## config.mk

```make
export PLATFORM = asap7
export DESIGN_NAME = uart_rx_oversampled
export DESIGN_NICKNAME = d
export VERILOG_FILES = /design/src/rtl/uart_rx_oversampled.sv
export SDC_FILE = /design/constraint.sdc
export NUM_CORES = 1
export LEC_CHECK = 0
export BUFFER_PORTS_ARGS = -buffer_cell BUFx2_ASAP7_75t_R
export CAP_MARGIN = 20
export CORE_MARGIN = 2
export CORE_UTILIZATION = 64
export CORNER = BC
export DETAILED_ROUTE_END_ITERATION = 8
export HOLD_SLACK_MARGIN = 10.0
export PLACE_DENSITY = 0.86
export SYNTH_ARGS = -nofsm -noshare
export SYNTH_HDL_FRONTEND = slang
export SYNTH_SLANG_ARGS = --single-unit
```

## constraint.sdc

```tcl
# times in ps, capacitances in fF
create_clock -name bounderClock -period 590 [get_ports bounderClock]
set_clock_uncertainty 20 [all_clocks]
set_input_delay 118 -clock bounderClock [delete_from_list [all_inputs] [get_ports bounderClock]]
set_output_delay 118 -clock bounderClock [all_outputs]
set_load 2 [all_outputs]
```

## src/rtl/uart_rx_oversampled.sv

```systemverilog
// Oversampling UART receiver: 2-of-3 vote around mid-bit, glitch-rejecting start detect,
// configurable data/parity/stop framing, held-valid/ack output with sticky overrun.
module uart_rx_oversampled #(
  parameter int unsigned DATA_BITS   = 8,
  parameter int unsigned OVERSAMPLE  = 16,
  parameter int unsigned PARITY_MODE = 0,
  parameter int unsigned STOP_BITS   = 1
) (
  input  logic                 bounderClock,
  input  logic                 reset,
  input  logic                 rxbit,
  input  logic                 ack,
  output logic [DATA_BITS-1:0] dataout,
  output logic                 OUT_STATUS_READY,
  output logic                 parity_error,
  output logic                 framing_error,
  output logic                 overrun_error,
  output logic                 busy
);
  localparam int unsigned CNT_W = $clog2(OVERSAMPLE);
  localparam int unsigned IDX_W = $clog2(DATA_BITS + 1);
  localparam int unsigned MID   = OVERSAMPLE / 2;

  localparam logic [2:0] S_IDLE   = 3'd0;
  localparam logic [2:0] S_START  = 3'd1;
  localparam logic [2:0] S_DATA   = 3'd2;
  localparam logic [2:0] S_PARITY = 3'd3;
  localparam logic [2:0] S_STOP   = 3'd4;

  logic                 rx_meta, rx_s, rx_prev, samp_a, samp_b;
  logic [2:0]           state, state_n;
  logic [CNT_W-1:0]     cnt, cnt_n;
  logic [IDX_W-1:0]     idx, idx_n;
  logic [DATA_BITS-1:0] shreg, shreg_n;
  logic                 perr, perr_n, ferr, ferr_n;
  logic [DATA_BITS-1:0] dataout_n;
  logic                 ready_n, parity_error_n, framing_error_n, overrun_n, busy_n;
  logic                 maj, at_dec, at_wrap, commit, par_exp;

  // Line synchronizer and the two early vote samples; idle-high reset avoids a false start
  always_ff @(posedge bounderClock or negedge reset) begin
    if (!reset) begin
      rx_meta <= 1'b1;
      rx_s    <= 1'b1;
      rx_prev <= 1'b1;
      samp_a  <= 1'b1;
      samp_b  <= 1'b1;
    end else begin
      rx_meta <= rxbit;
      rx_s    <= rx_meta;
      rx_prev <= rx_s;
      if (cnt == CNT_W'(MID - 1)) samp_a <= rx_s;
      if (cnt == CNT_W'(MID))     samp_b <= rx_s;
    end
  end

  assign maj     = (samp_a & samp_b) | (samp_a & rx_s) | (samp_b & rx_s);
  assign at_dec  = (cnt == CNT_W'(MID + 1));
  assign at_wrap = (cnt == CNT_W'(OVERSAMPLE - 1));
  assign par_exp = (^shreg) ^ (PARITY_MODE == 2);

  always_ff @(posedge bounderClock or negedge reset) begin
    if (!reset) begin
      state            <= S_IDLE;
      cnt              <= '0;
      idx              <= '0;
      shreg            <= '0;
      perr             <= 1'b0;
      ferr             <= 1'b0;
      dataout          <= '0;
      OUT_STATUS_READY <= 1'b0;
      parity_error     <= 1'b0;
      framing_error    <= 1'b0;
      overrun_error    <= 1'b0;
      busy             <= 1'b0;
    end else begin
      state            <= state_n;
      cnt              <= cnt_n;
      idx              <= idx_n;
      shreg            <= shreg_n;
      perr             <= perr_n;
      ferr             <= ferr_n;
      dataout          <= dataout_n;
      OUT_STATUS_READY <= ready_n;
      parity_error     <= parity_error_n;
      framing_error    <= framing_error_n;
      overrun_error    <= overrun_n;
      busy             <= busy_n;
    end
  end

  always_comb begin
    state_n         = state;
    cnt_n           = at_wrap ? '0 : cnt + CNT_W'(1);
    idx_n           = idx;
    shreg_n         = shreg;
    perr_n          = perr;
    ferr_n          = ferr;
    commit          = 1'b0;
    dataout_n       = dataout;
    ready_n         = OUT_STATUS_READY;
    parity_error_n  = parity_error;
    framing_error_n = framing_error;
    overrun_n       = overrun_error;

    case (state)
      S_IDLE: begin
        cnt_n  = '0;
        idx_n  = '0;
        perr_n = 1'b0;
        ferr_n = 1'b0;
        if (rx_prev && !rx_s) state_n = S_START;
      end
      S_START: begin
        if (at_dec && maj) state_n = S_IDLE;
        else if (at_wrap)  state_n = S_DATA;
      end
      S_DATA: begin
        if (at_dec) shreg_n = {maj, shreg[DATA_BITS-1:1]};
        if (at_wrap) begin
          if (idx == IDX_W'(DATA_BITS - 1)) begin
            state_n = (PARITY_MODE != 0) ? S_PARITY : S_STOP;
            idx_n   = '0;
          end else begin
            idx_n = idx + IDX_W'(1);
          end
        end
      end
      S_PARITY: begin
        if (at_dec && (maj != par_exp)) perr_n = 1'b1;
        if (at_wrap) state_n = S_STOP;
      end
      S_STOP: begin
        if (at_dec) begin
          if (!maj) ferr_n = 1'b1;
          // Commit at mid-bit of the last stop so a back-to-back start edge is not missed
          if (idx == IDX_W'(STOP_BITS - 1)) begin
            commit  = 1'b1;
            state_n = S_IDLE;
          end
        end
        if (at_wrap) idx_n = idx + IDX_W'(1);
      end
      default: state_n = S_IDLE;
    endcase

    if (commit) begin
      if (!OUT_STATUS_READY || ack) begin
        dataout_n       = shreg;
        parity_error_n  = perr;
        framing_error_n = ferr_n;
        ready_n         = 1'b1;
        if (ack) overrun_n = 1'b0;
      end else begin
        overrun_n = 1'b1;
      end
    end else if (ack && OUT_STATUS_READY) begin
      ready_n   = 1'b0;
      overrun_n = 1'b0;
    end

    busy_n = (state_n != S_IDLE);
  end
endmodule
```

# Word-level counts from Yosys, hierarchy flattened

Cells that the tools add are included.

Add/sub/neg operators: 2
Reduce and logical (&&, ||, !) cells: 20
Bitwise logic cells: 5
Eq/ne operators: 15
Multiplexer cells: 29

Operators by type and width:

| cell                                                             | count |
|---|---|
| 3-bit two-way mux                                                | 8 |
| 4-bit two-way mux                                                | 5 |
| 3-bit case mux with 5 select lines                               | 1 |
| 4-bit == test (second input constant)                            | 3 |
| 1-bit two-way mux                                                | 12 |
| 4-bit case mux with 3 select lines                               | 1 |
| 2-bit AND reduction                                              | 5 |
| 4-bit by 1-bit adder with 4-bit output (second input constant)   | 2 |
| 4-bit by 3-bit == test with 1-bit output (second input constant) | 2 |
| 8-bit XOR reduction                                              | 1 |
| 3-bit by 2-bit == test with 1-bit output (second input constant) | 2 |
| 2-bit inequality test (second input constant)                    | 3 |
| 3-bit nonzero test                                               | 2 |
| 1-bit logical AND                                                | 4 |
| 4-bit logical NOT                                                | 1 |
| 1-bit case mux with 2 select lines                               | 2 |
| 2-bit nonzero test                                               | 2 |
| 1-bit AND                                                        | 3 |
| 3-bit by 1-bit == test with 1-bit output (second input constant) | 1 |
| 3-bit == test (second input constant)                            | 1 |
| 3-bit logical NOT                                                | 1 |
| 3-bit inequality test (second input constant)                    | 1 |
| 3-bit AND reduction                                              | 1 |
| 1-bit logical NOT                                                | 2 |
| other kinds (4)                                                  | 5 |

Register bits: 39
Bits of input ports: 4
Output and inout port bits: 13

# Longest topological paths before layout

Depth after elaboration: 7
Gate-level depth with buffers: 7
Mapped depth without buffers: 5

# Least setup slack after synthesis

Ideal clock, no wire load.

Kind: input to register
Start point: input ack
End point: register dataout[2]
Buffers on the path: 1
Required time: 555.3 ps
Library setup time: 14.7 ps
Data arrival time: 198.7 ps
Setup slack: 356.7 ps
Cell stages on the path: 5
Path through: OR2x2 AND3x1 BUFx3 NAND2x1 OA21x2

Word-level cells in the longest chain between the ends: 2

Ends and longest elaborated chain:

| item                                 | RTL line | source |
|---|---|---|
| from (decl)                          | 12       | `input logic ack,` |
| 1-bit logical OR                     | 148      | `if (!OUT_STATUS_READY \|\| ack) begin` |
| 2-bit AND reduction (no source line) | --       |  |
| to (signal assigned)                 | 83       | `dataout <= dataout_n;` |
| to (decl)                            | 13       | `output logic [DATA_BITS-1:0] dataout,` |

Every way passes these cells.
A chain may end at the register's enable or synchronous reset.

# Final worst setup path

Start point: register OUT_STATUS_READY
End point: output OUT_STATUS_READY

RTL lines:

| item                   | RTL line | source |
|---|---|---|
| from (decl)            | 14       | `output logic OUT_STATUS_READY,` |
| from (signal assigned) | 84       | `OUT_STATUS_READY <= ready_n;` |

No word-level cell between the ends.

==> key figures <==
Status
  – Status: complete, no violations

Critical path
  – CP Cell Sequence: INVx1 > BUFx2
  – Crit end category: output port
  – Crit path largest cell delay: roughly 53 ps
  – Worst Setup Start Kind: register
  – Largest delay contributor family on the critical path: flip-flops
  – Worst Setup Path Type: reg2out
  – Highest fanout seen on the critical path: 3
  – Critical Path AT: 117 ps
  – Crit path buffers/inverters: 2
  – Slowest CP cell: DFFASRHQNx1
  – WP data required: 452 ps

Clock tree
  – Post_cts resized: 0
  – Sink Count: 39
  – CTS tree: done
  – Clock Root Buffer: BUFx2
  – CTS buffer count: 5
  – CTS clk-pin slew, worst paths: roughly 25 ps
  – Post-CTS Hold Buffers: 0
  – Clock buffer depth: 2
  – Max H-tree Level: 2
  – Worst-skew pair later-pin latency: between 30 and 40 ps
  – Post-CTS setup buffer count: 0

Final layout
  – Final Util: 0.761
  – Nets@finish: 241
  – Ratio of cells with drive above 1 in the final layout: 0.232
  – # diodes: 0
  – P&R area growth vs syn: 13.8%

Synth
  – Adder-Cell Fraction of Synth Area: 0.00460
  – Async SR Flop Fraction: 1.00
  – Synthesized flop and latch total: 39
  – Sequential cell area fraction in the yosys report: 0.518
  – Mapped cell area: 28.5 µm²
  – Dominant cell type by area after synthesis: DFFASRHQNx1
  – Yosys warns: 1
  – Main combinational cell family by area after synthesis: simple AND/OR/NAND/NOR gates
  – Most frequent cell after synthesis: DFFASRHQNx1
  – Post-synthesis xor/xnor area fraction: 0.0567
  – Syn Area/Cell: about 0.15 µm²
  – Post-synthesis simple-gate area fraction: 0.191
  – Synth Instances: 187
  – Dominant register cell in the synthesized netlist: DFFASRHQNx1
  – Largest cells by area after synthesis: DFFASRHQNx1, NAND2x1, AND3x1
  – Compound-gate portion of the synthesized area: 0.150
  – Synth top cells by count: DFFASRHQNx1, INVx1, NAND2x1
  – Yosys cell types: 32
  – Top-area cell type share of the netlist area: 0.518

Detailed routing
  – WL per Instance: 1.48 µm
  – Routed WL: between 400 and 500 µm
  – ANT nets after route: 0
  – Residual DRC: 0
  – DRT Pass-1 Iters: 2
  – Via count: 1,785
  – Initial DRC count: 85
  – Via density per instance: 6.26

Floorplanning
  – Core Footprint: 42.7 µm²
  – FP Rows: 24
  – Die area: 114 µm²
  – # IOs: 17
  – Die Wd: 10.7 µm
  – Initial Utilization: 0.668
  – Die Height: 10.7 µm

Pwr
  – Peak VDD IR: 1.64 mV
  – P_leak: 0.0155 µW
  – Total power: 273 µW
  – Power per cell area: 8410 nW/µm²

STA
  – Final critical-path setup slack: 335 ps
  – Worst hold slack: between 10 and 15 ps
  – Pins Over Slew Limit: 0
  – Crit path time final: 255 ps
  – Final worst-path cycle share: 0.432
  – Slew @ Worst Pin: 133 ps
  – Peak Freq: 3930 MHz
  – RSZ-0062 raised after global routing: false
  – Max_slew headroom: 0.585
  – Final setup TNS: 0 ps
  – Final hold vios: 0
  – Final setup vio count: 0

Global route
  – First-pass GRT wire length: 723 µm
  – M4 usage: 0.0183
  – Largest net degree at the start of global routing: 40
  – Busiest layer in global routing: M2
  – M3 Use GR: 0.0966
  – Total Routing Usage GR: 0.0483
  – GRT overflow: 0
  – Vias in the first global route: 1,605
  – M2 global-route usage: 0.106

Flow run
  – Max-Cap Viols: 0

Place
  – DP HPWL: 306 µm
  – Gpl congestion: 0.525
  – PortBufs: 16
  – Setup Slack @ Placement: 308 ps

Worst hold path
  – Hold Crit Class: reg2reg
-- placed cells by master, fill, tap and decap left out, types with 2 or more instances in the layout --
master / n
OR3x1: 5
AO32x1: 3
AND3x1: 18
NAND2x1: 20
DFFASRHQNx1: 39
BUFx2: 21
AOI21x1: 11
INVx1: 27
AND4x2: 2
AO21x1: 3
OA21x2: 12
NOR2x1: 7
OAI21x1: 4
XNOR2x2: 8
TIEHIx1: 39
AND2x2: 2
-- final cells by class --
type                            count  area [µm²]
Tie cell                           39        1.71
Tap cell                           48        1.40
Multi-Input combinational cell    109        11.5
Clock buffer                        7       0.773
Inverter                           27        1.18
Sequential cell                    39        14.8
Timing Repair Buffer               16        1.17
Fill cell                         235        10.2
-- final timing paths --
kind | from | end | slack, ps | cells past startpoint
min in group asynchronous | reset | dataout[0] | 78 | 1
max in group asynchronous | reset | rx_prev | 417 | 1
min | rx_meta | rx_s | 12 | 1
max | OUT_STATUS_READY | OUT_STATUS_READY | 335 | 2
max reg2reg | idx[0] | parity_error | 337 | 4
min reg2reg | rx_meta | rx_s | 12 | 1
-- worst reg2reg max path, stage delays in order (launching register included) --
cell and delay, ps:
DFFASRHQNx1 58, AND4x1 29, AND4x2 31, AND3x1 67, OA21x2 35
-- cells by family (layout without fill, tap and decap cells) --
logic type	after synthesis	in the layout
other	1	39
adder cells (fa/ha/maj)	1	1
buffers and inverters	38	50
AO/OA/AOI/OAI	38	38
XOR/XNOR	10	10
flip-flops	39	39
AND/OR/NAND/NOR	60	60
-- metal layers --
| metal | routed length, µm | vias up |
|---|---|---|
| M1 | - | 668 |
| M2 | 159 | 1011 |
| M3 | 217 | 90 |
| M4 | 33 | 16 |
| M5 | 11 | 0 |
| M6 | 0 | 0 |
| M7 | 0 | - |
-- state kept, by name, indices dropped and copies added, names as in the netlist, 3 cells and up --
name / count
cnt: 4
dataout: 8
idx: 4
shreg: 8
state: 3
-- report_power, final --
| part | internal (µW) | total (µW) | leakage (µW) | switching, µW |
|---|---|---|---|---|
| Sequential | 91.9 | 119 | 0.00414 | 26.7 |
| Clock | 30.5 | 61.0 | 0.000598 | 30.6 |
| Combinational | 52.6 | 93.4 | 0.0107 | 40.8 |
| Total | 175 | 273 | 0.0155 | 98.1 |
-- stage by stage --
stage,std cells,area (µm²)
6_report,285,32.5
5_1_grt,285,32.5
4_1_cts,285,32.5
3_5_place_dp,278,31.7
3_3_place_gp,278,31.7
2_1_floorplan,225,30.2
Note: power is estimated with default switching activity, not from simulation.
